The PDK used here is ASAP7 with modified .lib files: the timing, capacitance and power values were changed, while the .lef, .gds and wire RC files are unchanged. All results below are for the modified .lib, and differ from what the original PDK gives.

### src/rtl/timer_arbiter.sv
// rtl/timer_arbiter.sv - round-robin arbiter sharing one terminal-count timer
// Grants the timer to one requester at a time, counts 0..target, then pulses done.
module timer_arbiter #(
  parameter  int N_REQ = 4,
  parameter  int WIDTH = 28,
  localparam int IDX_W = $clog2(N_REQ)
) (
  input  logic                   clk_i,
  input  logic                   rst_i,
  input  logic [N_REQ-1:0]       req_i,
  input  logic [N_REQ*WIDTH-1:0] count_i,
  output logic [N_REQ-1:0]       gnt_o,
  output logic [N_REQ-1:0]       done_o,
  output logic                   busy_o,
  output logic [IDX_W-1:0]       owner_o,
  output logic [WIDTH-1:0]       count_o
);

  typedef enum logic [1:0] {
    ST_IDLE = 2'd0,
    ST_RUN  = 2'd1,
    ST_DONE = 2'd2
  } state_t;

  state_t           r_state;
  logic [N_REQ-1:0] r_gnt;
  logic [N_REQ-1:0] r_done;
  logic             r_busy;
  logic [IDX_W-1:0] r_owner;
  logic [IDX_W-1:0] r_last;
  logic [WIDTH-1:0] r_count;
  logic [WIDTH-1:0] r_target;

  logic             w_any;
  logic [IDX_W-1:0] w_sel;
  logic [IDX_W-1:0] w_cand;
  logic [N_REQ-1:0] w_sel_oh;
  logic [N_REQ-1:0] w_owner_oh;
  logic [WIDTH-1:0] w_sel_target;
  logic             w_owner_req;
  logic             w_terminal;

  // Search starts just after the last winner, so it becomes lowest priority.
  always_comb begin
    w_any  = 1'b0;
    w_sel  = '0;
    w_cand = '0;
    for (int k = 1; k <= N_REQ; k++) begin
      w_cand = IDX_W'((int'(r_last) + k) % N_REQ);
      if (!w_any && req_i[w_cand]) begin
        w_any = 1'b1;
        w_sel = w_cand;
      end
    end
  end

  assign w_sel_oh     = N_REQ'(1) << w_sel;
  assign w_owner_oh   = N_REQ'(1) << r_owner;
  assign w_sel_target = count_i[int'(w_sel)*WIDTH +: WIDTH];
  assign w_owner_req  = req_i[r_owner];
  assign w_terminal   = (r_count == r_target);

  always_ff @(posedge clk_i) begin
    if (rst_i) begin
      r_state  <= ST_IDLE;
      r_gnt    <= '0;
      r_done   <= '0;
      r_busy   <= 1'b0;
      r_owner  <= '0;
      r_last   <= IDX_W'(N_REQ - 1);
      r_count  <= '0;
      r_target <= '0;
    end else begin
      case (r_state)
        ST_IDLE: begin
          r_done  <= '0;
          r_count <= '0;
          if (w_any) begin
            r_state  <= ST_RUN;
            r_gnt    <= w_sel_oh;
            r_owner  <= w_sel;
            r_last   <= w_sel;
            r_busy   <= 1'b1;
            r_target <= w_sel_target;
          end else begin
            r_gnt  <= '0;
            r_busy <= 1'b0;
          end
        end
        ST_RUN: begin
          // Dropping the request wins over reaching the terminal count.
          if (!w_owner_req) begin
            r_state <= ST_IDLE;
            r_gnt   <= '0;
            r_busy  <= 1'b0;
            r_count <= '0;
          end else if (w_terminal) begin
            r_state <= ST_DONE;
            r_gnt   <= '0;
            r_done  <= w_owner_oh;
            r_count <= '0;
          end else begin
            r_count <= r_count + WIDTH'(1);
          end
        end
        ST_DONE: begin
          r_state <= ST_IDLE;
          r_done  <= '0;
          r_busy  <= 1'b0;
        end
        default: begin
          r_state <= ST_IDLE;
          r_gnt   <= '0;
          r_done  <= '0;
          r_busy  <= 1'b0;
          r_count <= '0;
        end
      endcase
    end
  end

  assign gnt_o   = r_gnt;
  assign done_o  = r_done;
  assign busy_o  = r_busy;
  assign owner_o = r_owner;
  assign count_o = r_count;

endmodule

### config.mk
export PLATFORM = asap7
export DESIGN_NAME = timer_arbiter
export DESIGN_NICKNAME = d
export VERILOG_FILES = /design/src/rtl/timer_arbiter.sv
export SDC_FILE = /design/constraint.sdc
export NUM_CORES = 1
export LEC_CHECK = 0
export ABC_AREA = 1
export BUFFER_PORTS_ARGS = -buffer_cell BUFx2_ASAP7_75t_R
export CAP_MARGIN = 5
export CORE_MARGIN = 1
export CORE_UTILIZATION = 50
export CORNER = WC
export CTS_CLUSTER_SIZE = 14
export DETAILED_ROUTE_END_ITERATION = 10
export HOLD_SLACK_MARGIN = 15.0
export PLACE_DENSITY = 0.86
export SETUP_SLACK_MARGIN = 30.0
export SLEW_MARGIN = 10
export SYNTH_ARGS = -nofsm -noshare
export SYNTH_HDL_FRONTEND = slang
export SYNTH_SLANG_ARGS = --single-unit
export WC_NLDM_LIB_FILES = /design/modified/asap7sc7p5t_AO_RVT_SS_nldm_211120.lib /design/modified/asap7sc7p5t_INVBUF_RVT_SS_nldm_220122.lib /design/modified/asap7sc7p5t_OA_RVT_SS_nldm_211120.lib /design/modified/asap7sc7p5t_SIMPLE_RVT_SS_nldm_211120.lib /design/modified/asap7sc7p5t_SEQ_RVT_SS_nldm_220123.lib
### constraint.sdc
# times in ps, capacitances in fF
create_clock -name clk_i -period 880 [get_ports clk_i]
set_input_delay 176 -clock clk_i [delete_from_list [all_inputs] [get_ports clk_i]]
set_output_delay 176 -clock clk_i [all_outputs]
set_load 5 [all_outputs]
### asap7_excerpts/config.mk
# Excerpt of asap7/config.mk
# The design's config.mk overrides what is set with ?=.
export DONT_USE_CELLS          = *x1p*_ASAP7* *xp*_ASAP7*
export DONT_USE_CELLS          += SDF* ICG*
export IO_PLACER_H             ?= M4
export IO_PLACER_V             ?= M5
export PLACE_DENSITY ?= 0.60
export MIN_ROUTING_LAYER       ?= M2
export MIN_CLK_ROUTING_LAYER   ?= M4
export MAX_ROUTING_LAYER       ?= M7
### asap7_excerpts/tech.lef
# Excerpt of asap7/lef/asap7_tech_1x_201209.lef
LAYER M1
  TYPE ROUTING ;
  DIRECTION VERTICAL ;
  PITCH 0.036 ;
  WIDTH 0.018 ;
END M1
LAYER M2
  TYPE ROUTING ;
  DIRECTION HORIZONTAL ;
  WIDTH 0.018 ;
  PITCH 0.045 0.036 ;
END M2
LAYER M3
  TYPE ROUTING ;
  DIRECTION VERTICAL ;
  PITCH 0.036 ;
  WIDTH 0.018 ;
END M3
LAYER M4
  TYPE ROUTING ;
  DIRECTION HORIZONTAL ;
  PITCH 0.048 ;
  WIDTH 0.024 ;
END M4
LAYER M5
  TYPE ROUTING ;
  DIRECTION VERTICAL ;
  PITCH 0.048 ;
  WIDTH 0.024 ;
END M5
LAYER M6
  TYPE ROUTING ;
  DIRECTION HORIZONTAL ;
  PITCH 0.064 ;
  WIDTH 0.032 ;
END M6
LAYER M7
  TYPE ROUTING ;
  DIRECTION VERTICAL ;
  PITCH 0.064 ;
  WIDTH 0.032 ;
  TYPE ROUTING ;
  DIRECTION VERTICAL ;
END M7
# Excerpt of asap7/lef/asap7sc7p5t_28_R_1x_220121a.lef
SITE asap7sc7p5t
  CLASS CORE ;
  SIZE 0.054 BY 0.270 ;
END asap7sc7p5t
### asap7_excerpts/setRC.tcl
# Excerpt of asap7/setRC.tcl
# Resistance in kohm and capacitance in fF, per um of wire. Final timing uses extracted values instead.
set_layer_rc -layer M2 -resistance 4.62311E-02 -capacitance 1.84542E-01
set_layer_rc -layer M3 -resistance 3.63251E-02 -capacitance 1.53955E-01
set_layer_rc -layer M4 -resistance 2.03083E-02 -capacitance 1.89434E-01
set_layer_rc -layer M5 -resistance 1.93005E-02 -capacitance 1.71593E-01
set_layer_rc -layer M6 -resistance 1.18619E-02 -capacitance 1.76146E-01
set_layer_rc -layer M7 -resistance 1.25311E-02 -capacitance 1.47030E-01
set_wire_rc -signal -resistance 3.23151E-02 -capacitance 1.73323E-01
set_wire_rc -clock -resistance 5.13971E-02 -capacitance 1.44549E-01
### asap7_excerpts/modified/cells.lib
/* modified .lib (not the original values) */
/* An excerpt, not the whole library; the values are the modified ones that the flow read. Cells:
   for some kinds of gate, the type with the most total area after synthesis of run 1. It also
   covers part of the worst setup path after synthesis of run 1. Delay tables are given for some
   arcs of that path, cut to the rows and columns near its slews and loads. Further tables are
   examples, with their first few index points only. All files have the units and conditions of the
   first. Other cells, attributes and tables are omitted. */
/* /design/modified/asap7sc7p5t_AO_RVT_SS_nldm_211120.lib (modified) */
library (asap7sc7p5t_AO_RVT_SS_nldm_211120) {
  delay_model : table_lookup;
  capacitive_load_unit (1,ff);
  leakage_power_unit : "1pW";
  time_unit : "1ps";
  voltage_unit : "1V";
  input_threshold_pct_fall : 50;
  input_threshold_pct_rise : 50;
  nom_voltage : 0.63;
  output_threshold_pct_fall : 50;
  output_threshold_pct_rise : 50;
  slew_lower_threshold_pct_fall : 10;
  slew_lower_threshold_pct_rise : 10;
  slew_upper_threshold_pct_fall : 90;
  slew_upper_threshold_pct_rise : 90;
  lu_table_template (delay_template_7x7_x1) {
    variable_1 : input_net_transition;
    variable_2 : total_output_net_capacitance;
  }
  power_lut_template (power_template_7x7_x1) {
    variable_1 : input_transition_time;
    variable_2 : total_output_net_capacitance;
  }
  cell (AOI21x1_ASAP7_75t_R) {
    area : 0.11664;
    leakage_power () {
      value : 4268.7;
    }
    pin (Y) {
      direction : output;
      function : "(!A1 * !B) + (!A2 * !B)";
      max_capacitance : 23.04;
      timing () {
        related_pin : "A2";
        timing_sense : negative_unate;
        timing_type : combinational;
        cell_rise (delay_template_7x7_x1) {
          index_1 ("20, 40, 80, 160");
          index_2 ("0.36, 0.72, 1.44, 2.88");
          values ( \
            "22.9936, 26.3509, 32.8215, 45.7537", \
            "27.9458, 31.9789, 39.4761, 52.806", \
            "34.5549, 39.5955, 48.9425, 65.023", \
            "42.7714, 49.603, 61.2094, 81.5805" \
          );
        }
      }
      internal_power () {
        related_pin : "B";
        when : "(!A1 * !A2)";
        rise_power (power_template_7x7_x1) {
          index_1 ("5, 10, 20");
          index_2 ("0.36, 0.72");
          values ( \
            "0.154502, 0.156394", \
            "0.151839, 0.152843", \
            "0.148766, 0.149754" \
          );
        }
      }
    }
    pin (A1) {
      direction : input;
      capacitance : 0.885327;
    }
    pin (A2) {
      direction : input;
      capacitance : 0.761403;
    }
    pin (B) {
      direction : input;
      capacitance : 0.917061;
    }
  }
}
/* /design/modified/asap7sc7p5t_INVBUF_RVT_SS_nldm_220122.lib (modified) */
library (asap7sc7p5t_INVBUF_RVT_SS_nldm_211120) {
  lu_table_template (delay_template_7x7_x1) {
    variable_1 : input_net_transition;
    variable_2 : total_output_net_capacitance;
  }
  cell (BUFx2_ASAP7_75t_R) {
    area : 0.0729;
    leakage_power () {
      value : 2489.39;
    }
    pin (Y) {
      direction : output;
      function : "A";
      max_capacitance : 92.16;
    }
    pin (A) {
      direction : input;
      capacitance : 0.55715;
    }
  }
  cell (BUFx3_ASAP7_75t_R) {
    area : 0.08748;
    pin (Y) {
      direction : output;
      function : "A";
      max_capacitance : 92.16;
      timing () {
        related_pin : "A";
        timing_sense : positive_unate;
        timing_type : combinational;
        cell_rise (delay_template_7x7_x1) {
          index_1 ("20, 40");
          index_2 ("2.88, 5.76, 11.52, 23.04");
          values ( \
            "32.7297, 39.8262, 53.2337, 79.5337", \
            "39.8831, 46.9477, 60.3457, 86.6811" \
          );
        }
      }
    }
    pin (A) {
      direction : input;
      capacitance : 0.646478;
    }
  }
  cell (INVx1_ASAP7_75t_R) {
    area : 0.04374;
    leakage_power () {
      value : 1173.88;
    }
    pin (Y) {
      direction : output;
      function : "!A";
      max_capacitance : 46.08;
    }
    pin (A) {
      direction : input;
      capacitance : 0.625067;
    }
  }
  cell (INVx4_ASAP7_75t_R) {
    area : 0.08748;
    pin (Y) {
      direction : output;
      function : "!A";
      max_capacitance : 184.32;
      timing () {
        related_pin : "A";
        timing_sense : negative_unate;
        timing_type : combinational;
        cell_fall (delay_template_7x7_x1) {
          index_1 ("80, 160");
          index_2 ("5.76, 11.52, 23.04");
          values ( \
            "48.7528, 67.7305, 95.1004", \
            "66.1261, 92.6208, 131.468" \
          );
        }
      }
    }
    pin (A) {
      direction : input;
      capacitance : 2.34462;
    }
  }
}
/* /design/modified/asap7sc7p5t_OA_RVT_SS_nldm_211120.lib (modified) */
library (asap7sc7p5t_OA_RVT_SS_nldm_211120) {
  lu_table_template (delay_template_7x7_x1) {
    variable_1 : input_net_transition;
    variable_2 : total_output_net_capacitance;
  }
  cell (OAI21x1_ASAP7_75t_R) {
    area : 0.11664;
    leakage_power () {
      value : 4753.93;
    }
    pin (Y) {
      direction : output;
      function : "(!A1 * !A2) + (!B)";
      max_capacitance : 46.08;
      timing () {
        related_pin : "A1";
        timing_sense : negative_unate;
        timing_type : combinational;
        cell_fall (delay_template_7x7_x1) {
          index_1 ("40, 80");
          index_2 ("0.72, 1.44, 2.88");
          values ( \
            "26.7293, 32.9132, 43.8243", \
            "34.2949, 42.3306, 55.6895" \
          );
        }
      }
    }
    pin (A1) {
      direction : input;
      capacitance : 0.894569;
    }
    pin (A2) {
      direction : input;
      capacitance : 0.760699;
    }
    pin (B) {
      direction : input;
      capacitance : 1.01578;
    }
  }
}
/* /design/modified/asap7sc7p5t_SIMPLE_RVT_SS_nldm_211120.lib (modified) */
library (asap7sc7p5t_SIMPLE_RVT_SS_nldm_211120) {
  lu_table_template (delay_template_7x7_x1) {
    variable_1 : input_net_transition;
    variable_2 : total_output_net_capacitance;
  }
  power_lut_template (power_template_7x7_x1) {
    variable_1 : input_transition_time;
    variable_2 : total_output_net_capacitance;
  }
  cell (AND2x2_ASAP7_75t_R) {
    area : 0.08748;
    pin (Y) {
      direction : output;
      function : "(A * B)";
      max_capacitance : 92.16;
      timing () {
        related_pin : "B";
        timing_sense : positive_unate;
        timing_type : combinational;
        cell_rise (delay_template_7x7_x1) {
          index_1 ("20, 40, 80, 160");
          index_2 ("1.44, 2.88");
          values ( \
            "44.6929, 52.3993", \
            "53.2501, 60.9251", \
            "65.7813, 73.6829", \
            "83.0092, 91.2302" \
          );
        }
      }
    }
    pin (A) {
      direction : input;
      capacitance : 0.393796;
    }
    pin (B) {
      direction : input;
      capacitance : 0.431541;
    }
  }
  cell (AND3x1_ASAP7_75t_R) {
    area : 0.08748;
    leakage_power () {
      value : 3995.67;
    }
    pin (Y) {
      direction : output;
      function : "(A * B * C)";
      max_capacitance : 46.08;
    }
    pin (A) {
      direction : input;
      capacitance : 0.482828;
    }
    pin (B) {
      direction : input;
      capacitance : 0.449797;
    }
    pin (C) {
      direction : input;
      capacitance : 0.449102;
    }
  }
  cell (NAND2x1_ASAP7_75t_R) {
    area : 0.08748;
    leakage_power () {
      value : 1570.65;
    }
    pin (Y) {
      direction : output;
      function : "(!A) + (!B)";
      max_capacitance : 46.08;
      internal_power () {
        related_pin : "B";
        rise_power (power_template_7x7_x1) {
          index_1 ("5, 10, 20");
          index_2 ("0.72, 1.44, 2.88");
          values ( \
            "0.148641, 0.15329, 0.156672", \
            "0.142536, 0.148357, 0.152389", \
            "0.137796, 0.140936, 0.146814" \
          );
        }
      }
    }
    pin (A) {
      direction : input;
      capacitance : 0.693674;
    }
    pin (B) {
      direction : input;
      capacitance : 0.693333;
    }
  }
  cell (NAND2x2_ASAP7_75t_R) {
    area : 0.1458;
    pin (Y) {
      direction : output;
      function : "(!A) + (!B)";
      max_capacitance : 92.16;
      timing () {
        related_pin : "B";
        timing_sense : negative_unate;
        timing_type : combinational;
        cell_rise (delay_template_7x7_x1) {
          index_1 ("20, 40, 80");
          index_2 ("1.44, 2.88");
          values ( \
            "25.4972, 32.3942", \
            "33.5071, 42.5916", \
            "44.6829, 56.8824" \
          );
        }
      }
    }
    pin (A) {
      direction : input;
      capacitance : 1.34342;
    }
    pin (B) {
      direction : input;
      capacitance : 1.43321;
    }
  }
  cell (NOR2x1_ASAP7_75t_R) {
    area : 0.08748;
    leakage_power () {
      value : 3448.95;
    }
    pin (Y) {
      direction : output;
      function : "(!A * !B)";
      max_capacitance : 46.08;
      timing () {
        related_pin : "B";
        timing_sense : negative_unate;
        timing_type : combinational;
        cell_fall (delay_template_7x7_x1) {
          index_1 ("20, 40, 80");
          index_2 ("0.72, 1.44");
          values ( \
            "26.8992, 33.5489", \
            "35.84, 44.895", \
            "48.5354, 61.284" \
          );
        }
      }
    }
    pin (A) {
      direction : input;
      capacitance : 0.723958;
    }
    pin (B) {
      direction : input;
      capacitance : 0.735854;
    }
  }
  cell (OR2x2_ASAP7_75t_R) {
    area : 0.08748;
    leakage_power () {
      value : 3955.95;
    }
    pin (Y) {
      direction : output;
      function : "(A) + (B)";
      max_capacitance : 92.16;
      timing () {
        related_pin : "A";
        timing_sense : positive_unate;
        timing_type : combinational;
        cell_rise (delay_template_7x7_x1) {
          index_1 ("5, 10");
          index_2 ("1.44, 2.88, 5.76");
          values ( \
            "53.8045, 64.7489, 84.5572", \
            "57.6885, 68.6225, 88.4932" \
          );
        }
      }
    }
    pin (A) {
      direction : input;
      capacitance : 0.468304;
    }
    pin (B) {
      direction : input;
      capacitance : 0.481953;
    }
  }
  cell (XNOR2x2_ASAP7_75t_R) {
    area : 0.16038;
    leakage_power () {
      value : 4427.95;
    }
    pin (Y) {
      direction : output;
      function : "(A * B) + (!A * !B)";
      max_capacitance : 92.16;
      timing () {
        related_pin : "A";
        timing_sense : positive_unate;
        timing_type : combinational;
        when : "B";
        cell_rise (delay_template_7x7_x1) {
          index_1 ("5, 10");
          index_2 ("1.44, 2.88");
          values ( \
            "55.7508, 66.0396", \
            "58.0645, 68.357" \
          );
        }
      }
    }
    pin (A) {
      direction : input;
      capacitance : 0.84806;
    }
    pin (B) {
      direction : input;
      capacitance : 0.807264;
    }
  }
}
/* /design/modified/asap7sc7p5t_SEQ_RVT_SS_nldm_220123.lib (modified) */
library (asap7sc7p5t_SEQ_RVT_SS_nldm_220123) {
  lu_table_template (delay_template_7x7) {
    variable_1 : input_net_transition;
    variable_2 : total_output_net_capacitance;
  }
  power_lut_template (passive_power_template_7x1) {
    variable_1 : input_transition_time;
  }
  cell (DFFHQNx1_ASAP7_75t_R) {
    area : 0.2916;
    leakage_power () {
      value : 8657.66;
    }
    pin (QN) {
      direction : output;
      function : "IQN";
      max_capacitance : 46.08;
      timing () {
        related_pin : "CLK";
        timing_sense : non_unate;
        timing_type : rising_edge;
        cell_rise (delay_template_7x7) {
          index_1 ("5, 10");
          index_2 ("1.44, 2.88, 5.76");
          values ( \
            "102.556, 119.323, 147.612", \
            "104.971, 121.745, 150.029" \
          );
        }
      }
    }
    pin (CLK) {
      direction : input;
      capacitance : 0.334978;
      internal_power () {
        when : "(!D * !QN)";
        fall_power (passive_power_template_7x1) {
          index_1 ("5, 10");
          values ( \
            "0.383607, 0.381819" \
          );
        }
      }
    }
    pin (D) {
      direction : input;
      capacitance : 0.393545;
    }
    ff (IQN,IQNN) {
      clocked_on : "CLK";
      next_state : "!D";
    }
  }
}
(results with the modified .lib)
# Use of the excerpt's cells after synthesis of run 1
[synth_cell_usage]
columns = ["lib_cell", "n", "total_area_um2"]
rows = [
  ["DFFHQNx1", 71, 20.704],
  ["AOI21x1", 96, 11.197],
  ["NAND2x1", 97, 8.486],
  ["OAI21x1", 66, 7.698],
  ["NOR2x1", 58, 5.074],
  ["XNOR2x2", 29, 4.651],
  ["INVx1", 68, 2.974],
  ["BUFx2", 30, 2.187],
  ["AND3x1", 21, 1.837],
  ["AND2x2", 16, 1.400],
  ["BUFx3", 3, 0.262],
  ["OR2x2", 2, 0.175],
  ["NAND2x2", 1, 0.146],
  ["INVx4", 1, 0.087],
  ["types not in the excerpt (14)", 130, 16.082],
  ["total", 689, 82.960],
]

# Cell delays on the worst setup path before layout of run 1
# No wires, ideal clock.
[synth_path_start]
path_type = "register -> register"
launch_clk_at_ps = 0.0
[synth_path_arcs]
columns = ["lib_cell", "pins", "edges", "input_transition_ps", "fanout", "output_load_fF", "cell_delay_ps", "t_out_ps"]
rows = [
  ["DFFHQNx1", "CLK -> QN", "rise -> rise", 0.0, 5, 5.27, 140.4, 140.4],
  ["INVx4", "A -> Y", "rise -> fall", 121.4, 10, 7.41, 64.3, 204.7],
  ["NAND2x1", "A -> Y", "fall -> rise", 71.0, 1, 0.69, 49.1, 253.8],
  ["NAND2x1", "B -> Y", "rise -> fall", 51.4, 2, 1.39, 34.9, 288.7],
  ["NAND2x1", "A -> Y", "fall -> rise", 39.1, 2, 1.57, 47.7, 336.4],
  ["NAND2x1", "A -> Y", "rise -> fall", 54.7, 2, 2.34, 42.7, 379.0],
  ["NAND2x2", "B -> Y", "fall -> rise", 50.3, 3, 1.93, 39.8, 418.8],
  ["AND2x2", "B -> Y", "rise -> rise", 43.8, 4, 2.32, 59.1, 478.0],
  ["BUFx3", "A -> Y", "rise -> rise", 34.2, 10, 8.61, 51.5, 529.5],
  ["BUFx2", "A -> Y", "rise -> rise", 49.6, 10, 8.95, 68.4, 597.8],
  ["OAI21x1", "A1 -> Y", "rise -> fall", 73.0, 1, 0.76, 33.4, 631.2],
  ["AOI21x1", "A2 -> Y", "fall -> rise", 35.2, 1, 0.74, 30.8, 662.0],
  ["NOR2x1", "B -> Y", "rise -> fall", 45.3, 1, 0.76, 38.0, 700.1],
  ["AOI21x1", "A2 -> Y", "fall -> rise", 40.9, 1, 0.39, 28.5, 728.5],
]
[synth_capture]
t_arrival_ps = 728.5
required_ps = 840.0
path_slack_ps = 111.5

(results with the modified .lib)
==> impl_metrics.env, run 1 <==
export IMPL_regToRegSetupSlack_ps=71
export IMPL_clock_latency_ps=96
export IMPL_initial_core_util=0.5087
export IMPL_min_from="gnt_o[2]"
export IMPL_gr_total_overflow=0
export IMPL_synth_comb_area_leader="simple AND/OR/NAND/NOR gates"
export IMPL_grt_max_degree=62
export IMPL_dieHeight_um=14.88
export IMPL_grt_pass1_vias=5859
export IMPL_drt_pre_antenna_iters=4
export IMPL_setup_tns_final_ps=0
export IMPL_fin_area_um2=98.18
export IMPL_ctsHoldBuffers=0
export IMPL_yosysSeqAreaShare=0.2496
export IMPL_rr_endpoint="r_target[20]"
export IMPL_n_antenna_cell=0
export IMPL_gp_congestion=0.5431
export IMPL_relSlewSlack=0.3928
export IMPL_dp_hpwl_um=1404
export IMPL_crit_type="flop to flop"
export IMPL_leakagePower_nw=2225
export IMPL_crit_fanout=49
export IMPL_ys_top_cells_by_area="DFFHQNx1 (25%), AOI21x1 (13%), NAND2x1 (10%)"
export IMPL_tightest_slew_ps=194.3
export IMPL_route_vias_total=6268
export IMPL_placed_cell_area_um2=95.69
export IMPL_min_to="gnt_o[2]"
export IMPL_root_buffer="BUFx4"
export IMPL_coreArea_um2=163.1
export IMPL_cts_tree="done"
export IMPL_rows=47
export IMPL_critical_path_arrival_ps=871
export IMPL_drc=0
export IMPL_grt_usage=0.09664
export IMPL_slew_viol_final=0
export IMPL_syn_area_per_cell_um2=0.1204
export IMPL_synth_common_cells="NAND2x1 (97), AOI21x1 (96), DFFHQNx1 (71), INVx1 (68), OAI21x1 (66)"
export IMPL_syn_nets=807
export IMPL_post_place_ws_ps=21.71
export IMPL_syn_to_final_growth_pct=18.35
export IMPL_vias_per_cell=6.668
export IMPL_cts_path_max_buffers=2
export IMPL_clkSinkCount=71
export IMPL_fin_nets=959
export IMPL_finalPower_mw=0.5083
export IMPL_end_kind="flop"
export IMPL_synth_top_area_cell="DFFHQNx1"
export IMPL_ctsHtreeMaxLevel=3
export IMPL_irDropWorstVdd_uv=3902
export IMPL_status="completed"
export IMPL_wl_per_cell_um=1.839
export IMPL_synth_area_um2=82.96
export IMPL_synth_cell_types=28
export IMPL_grt_pass1_wl_um=2818
export IMPL_worstRegToRegCells=11
export IMPL_power_density_nw_per_um2=5177
export IMPL_min_path_cells=1
export IMPL_io_pins=157
export IMPL_synthAdderAreaFrac=0
export IMPL_synth_seq_cells=71
export IMPL_clk_pin_slew_ps=30
export IMPL_syn_inst=689
export IMPL_synth_main_ff_cell="DFFHQNx1"
export IMPL_synth_simple_area_share=0.3102
export IMPL_synth_top_area_frac=0.2496
export IMPL_fmax_mhz=1235
export IMPL_port_buffers=156
export IMPL_period_share=0.9198
export IMPL_cts_buffers=9
export IMPL_synth_compound_area_frac=0.2868
export IMPL_fillCellCount=862
export IMPL_drtIter0Drc=98
export IMPL_seq_area_um2=20.70
export IMPL_synthArstFlopShare=0
export IMPL_rsz0062_at_grt="no"
export IMPL_die_area_um2=221.4
export IMPL_startpoint_type="flop"
export IMPL_ys_warn_count=1
export IMPL_wirelength_um=1729
export IMPL_r2r_start="r_last[0]"
export IMPL_die_w_um=14.88
export IMPL_maxCapViolCount=0
export IMPL_hold_violations=0
export IMPL_layout_drive_gt1_share=0.3392
export IMPL_synth_most_common_cell="NAND2x1"
export IMPL_clock_skew_ps=6.517
export IMPL_synth_xor_area_share=0.08120
export IMPL_detail_route_antenna_nets=0
export IMPL_multi_input_area_um2=56.40
export IMPL_worst_hold_path_type="flop to flop"
export IMPL_cp_data_required_time_ps=942
export IMPL_finalSetupViolCount=0
export IMPL_setup_ws_ps=70.55
export IMPL_period_needed_ps=809.4
## kinds of logic after synthesis
family	after synthesis
XOR/XNOR	42
flip-flops	71
AO/OA/AOI/OAI	213
buffers and inverters	107
AND/OR/NAND/NOR	256
## critical path, stage by stage (launching register included)
cell and delay, ps:
DFFHQNx1 147, BUFx2 54, XNOR2x2 101, NAND2x1 45
NAND2x1 47, NAND2x2 45, AND2x2 55, BUFx6f 65
OAI21x1 50, AOI21x1 36, NOR2x1 56, AOI21x1 32
## state kept, by name (all words and copies together), names as in the netlist
register	count
r_target	28
r_state	2
done_o	4
gnt_o	4
count_o	28
r_last	2
busy_o	1
owner_o	2
## repair_timing
action,CTS,global route
setup buffers,2,5
endpoints found under the setup margin,15,30
hold endpoints to repair,0,0
cloned,0,0
gates resized for setup,0,5
## per-layer routing
metal	wire length (um)	GRT usage	up-vias	share of wire
M1	-	-	2560	-
M2	678	0.2237	3288	0.39
M3	767	0.1717	340	0.44
M4	205	0.04442	80	0.12
M5	77	0.03596	0	0.045
M6	0	0	0	0
M7	0	0	-	0
## stage by stage
step                        util  hold WS, ps  std cells
final                     0.6020        109.2        940
after global placement    0.5867        107.4        917
after detailed placement  0.5867        107.5        917
after CTS                 0.5984        108.1        935
after global routing      0.6020        111.1        940
after floorplan                -        104.3        689
## area by class of cell
type | instances | area share
flip-flops and latches | 71 | 0.2109
multi-input cells | 511 | 0.5744
well taps | 94 | 0.02792
repair buffers | 176 | 0.1351
clock buffers | 16 | 0.01797
inverters | 72 | 0.03371
## placed cells by master (no fill, tap or decap)
cell type  synthesis  layout
BUFx4              0       9
NAND2x1           97      97
NAND3x2            0       1
NAND2x2            1       1
AOI211x1           3       3
OAI21x1           66      66
INVx3              1       2
NAND3x1           27      26
OR2x2              2       2
NOR2x2            19      19
XNOR2x2           29      29
INVx1             68      67
DFFHQNx1          71      71
AOI21x1           96      96
AO21x1            39      39
XOR2x2            13      13
AND4x1            11      11
BUFx2             30     170
BUFx10             0       3
AO22x2             1       1
OA21x2             8       8
AND3x1            21      21
BUFx5              0       1
BUFx6f             2       3
NOR2x1            58      58
OR3x1              2       2
BUFx3              3       5
AND2x2            16      16
INVx2              2       1
AND5x1             1       1
OR4x1              1       1
INVx4              1       2
BUFx4f             0       1
## power by group
group / internal (mW) / total, mW / switching [mW]
Sequential: 0.0893 / 0.101 / 0.0114
Clock: 0.0349 / 0.0564 / 0.0215
Combinational: 0.141 / 0.351 / 0.208
Total: 0.265 / 0.508 / 0.241
## worst max-delay path by stage
stage / from / end / slack [ps]
2_1_floorplan: r_last[0] / r_target[17] / 112
3_3_place_gp: r_last[0] / r_last[1] / 48
3_5_place_dp: r_last[0] / gnt_o[3] / 22
4_1_cts: r_last[0] / gnt_o[3] / 39
5_1_grt: r_last[0] / r_target[22] / 39
6_report: r_last[0] / r_target[20] / 71
Note: power is estimated with default switching activity, not from simulation.
==> inputs of run 2 (changes only) <==
--- a/config.mk
+++ b/config.mk
@@ -8,16 +8,19 @@
 export ABC_AREA = 1
 export BUFFER_PORTS_ARGS = -buffer_cell BUFx2_ASAP7_75t_R
 export CAP_MARGIN = 5
+export CELL_PAD_IN_SITES_DETAIL_PLACEMENT = 1
+export CELL_PAD_IN_SITES_GLOBAL_PLACEMENT = 1
 export CORE_MARGIN = 1
-export CORE_UTILIZATION = 50
+export CORE_UTILIZATION = 42
 export CORNER = WC
 export CTS_CLUSTER_SIZE = 14
 export DETAILED_ROUTE_END_ITERATION = 10
 export HOLD_SLACK_MARGIN = 15.0
-export PLACE_DENSITY = 0.86
+export PLACE_DENSITY = 0.92
 export SETUP_SLACK_MARGIN = 30.0
 export SLEW_MARGIN = 10
 export SYNTH_ARGS = -nofsm -noshare
 export SYNTH_HDL_FRONTEND = slang
 export SYNTH_SLANG_ARGS = --single-unit
+export TNS_END_PERCENT = 50
 export WC_NLDM_LIB_FILES = /design/modified/asap7sc7p5t_AO_RVT_SS_nldm_211120.lib /design/modified/asap7sc7p5t_INVBUF_RVT_SS_nldm_220122.lib /design/modified/asap7sc7p5t_OA_RVT_SS_nldm_211120.lib /design/modified/asap7sc7p5t_SIMPLE_RVT_SS_nldm_211120.lib /design/modified/asap7sc7p5t_SEQ_RVT_SS_nldm_220123.lib
(results with the modified .lib)
==> run 2 against run 1 <==
Net effect:
- highest routed layer unchanged
- critical path type unchanged
- first-iteration DRC count increased by 93%
- routed wire length rose by 14%
- die area grew 16%
- global-route usage fell by 0.33 points
==> impl_metrics.env, run 2 (same netlist as run 1, synthesis figures left out) <==
export IMPL_comb_power_share=0.706
export IMPL_p_clk_frac=0.096
export IMPL_irDropWorstVdd_uv=2536
export IMPL_cts_path_max_buffers=2
export IMPL_placed_cell_area_um2=96.14
export IMPL_crit_fanout=61
export IMPL_syn_to_final_growth_pct=18.75
export IMPL_worst_hold_path_type="flop to flop"
export IMPL_gr_total_overflow=0
export IMPL_die_area_um2=257.7
export IMPL_end_kind="flop"
export IMPL_power_density_nw_per_um2=5222
export IMPL_fillCellCount=1425
export IMPL_fin_area_um2=98.52
export IMPL_ctsHoldBuffers=0
export IMPL_final_cell_mix="BUFx2 (167), NAND2x1 (97), AOI21x1 (96)"
export IMPL_setup_tns_final_ps=0
export IMPL_post_place_ws_ps=16.99
export IMPL_root_buffer="BUFx4"
export IMPL_grt_pass1_vias=6212
export IMPL_tightest_slew_ps=184.8
export IMPL_setup_ws_ps=39.65
export IMPL_layout_drive_gt1_share=0.3424
export IMPL_grt_pass1_wl_um=3116
export IMPL_grt_max_degree=62
export IMPL_drc=0
export IMPL_finalSetupViolCount=0
export IMPL_cp_data_required_time_ps=940
export IMPL_critical_path_arrival_ps=900
export IMPL_p_seq_frac=0.198
export IMPL_ctsHtreeMaxLevel=3
export IMPL_min_path_cells=1
export IMPL_status="completed"
export IMPL_p_int_mw=0.2649
export IMPL_drtIter0Drc=189
export IMPL_route_vias_total=6283
export IMPL_clk_pin_slew_ps=33
export IMPL_clkSinkCount=71
export IMPL_fin_nets=961
export IMPL_hold_violations=0
export IMPL_clock_skew_ps=8.602
export IMPL_wirelength_um=1975
export IMPL_cts_buffers=9
export IMPL_gp_congestion=0.5739
export IMPL_io_pins=157
export IMPL_switchingPower_mw=0.2474
export IMPL_multi_input_area_um2=56.40
export IMPL_layout_commonest_cell="BUFx2"
export IMPL_seq_area_um2=20.72
export IMPL_maxCapViolCount=0
export IMPL_grt_usage=0.09335
export IMPL_detail_route_antenna_nets=0
export IMPL_die_w_um=16.05
export IMPL_leakagePower_nw=2231
export IMPL_n_antenna_cell=0
export IMPL_vias_per_cell=6.621
export IMPL_relSlewSlack=0.4225
export IMPL_dp_hpwl_um=1609
export IMPL_worstRegToRegCells=13
export IMPL_rows=51
export IMPL_port_buffers=156
export IMPL_period_share=0.9549
export IMPL_rsz0062_at_grt="no"
export IMPL_initial_core_util=0.4308
export IMPL_crit_type="flop to flop"
export IMPL_slew_viol_final=0
export IMPL_startpoint_type="flop"
export IMPL_coreArea_um2=192.6
export IMPL_switching_share=0.4808
export IMPL_period_needed_ps=840.4
export IMPL_wl_per_cell_um=2.081
export IMPL_clock_latency_ps=98
export IMPL_drt_pre_antenna_iters=3
export IMPL_fmax_mhz=1190
export IMPL_dieHeight_um=16.05
export IMPL_cts_tree="done"
run 2: metrics by stage:
| step | hold slack, ps | total power, mW | cells | util |
|---|---|---|---|---|
| after floorplan | 104.3 | 0.4081 | 689 | - |
| after CTS | 110.3 | 0.5091 | 944 | 0.5084 |
| after global placement | 107.5 | 0.4523 | 926 | 0.4992 |
| final | 111.5 | 0.5145 | 949 | 0.5115 |
| after global routing | 113.8 | 0.5374 | 949 | 0.5115 |
| after detailed placement | 109.7 | 0.4565 | 926 | 0.4992 |
run 2: per-layer routing:
metal	GRT usage	wire length, um	vias up
M1	-	-	2563
M2	0.2098	790	3325
M3	0.1731	889	322
M4	0.04476	210	73
M5	0.03014	85	0
M6	0	0	0
M7	0	0	-
run 2: critical path, cell delays in order, from the launching register on:
cell and delay (ps):
DFFHQNx2 164, INVx4 58, NAND2x1 34, NAND2x1 46, NOR2x2 65, INVx1 49, NAND2x1 33, NAND2x1 40
OAI21x1 43, BUFx10 63, INVx1 39, AND2x2 83, NAND2x1 38, OAI21x1 24
run 2: worst paths after layout:
kind                                start  slack, ps        to
worst max-delay path            r_last[0]         40  gnt_o[3]
worst min-delay path             gnt_o[3]        111  gnt_o[3]
worst max register to register  r_last[0]         40  gnt_o[3]
worst min register to register   gnt_o[3]        111  gnt_o[3]
run 2: what timing repair did:
item                                    4_1_cts  5_1_grt
endpoints found under the setup margin       30       32
setup buffers                                 3        5
pin swaps                                     0        2
gates resized for setup                       2        6
cloned                                        0        0
run 2: power by group through the flow:
| stage | registers, mW | clock network, mW | logic [mW] |
|---|---|---|---|
| global route | 0.103 | 0.0517 | 0.382 |
| CTS | 0.102 | 0.0494 | 0.358 |
| detailed placement | 0.105 | 0 | 0.352 |
| finish | 0.102 | 0.0493 | 0.363 |
| floorplan | 0.102 | 0 | 0.306 |
| global placement | 0.104 | 0 | 0.348 |
run 2: layout make-up:
| type | instances | share of cell area |
|---|---|---|
| Timing Repair Buffer | 178 | 0.1379 |
| Inverter | 72 | 0.03389 |
| Clock buffer | 14 | 0.01450 |
| Clock inverter | 1 | 0.0007400 |
| Tap cell | 102 | 0.03019 |
| Multi-Input combinational cell | 511 | 0.5724 |
| Sequential cell | 71 | 0.2103 |
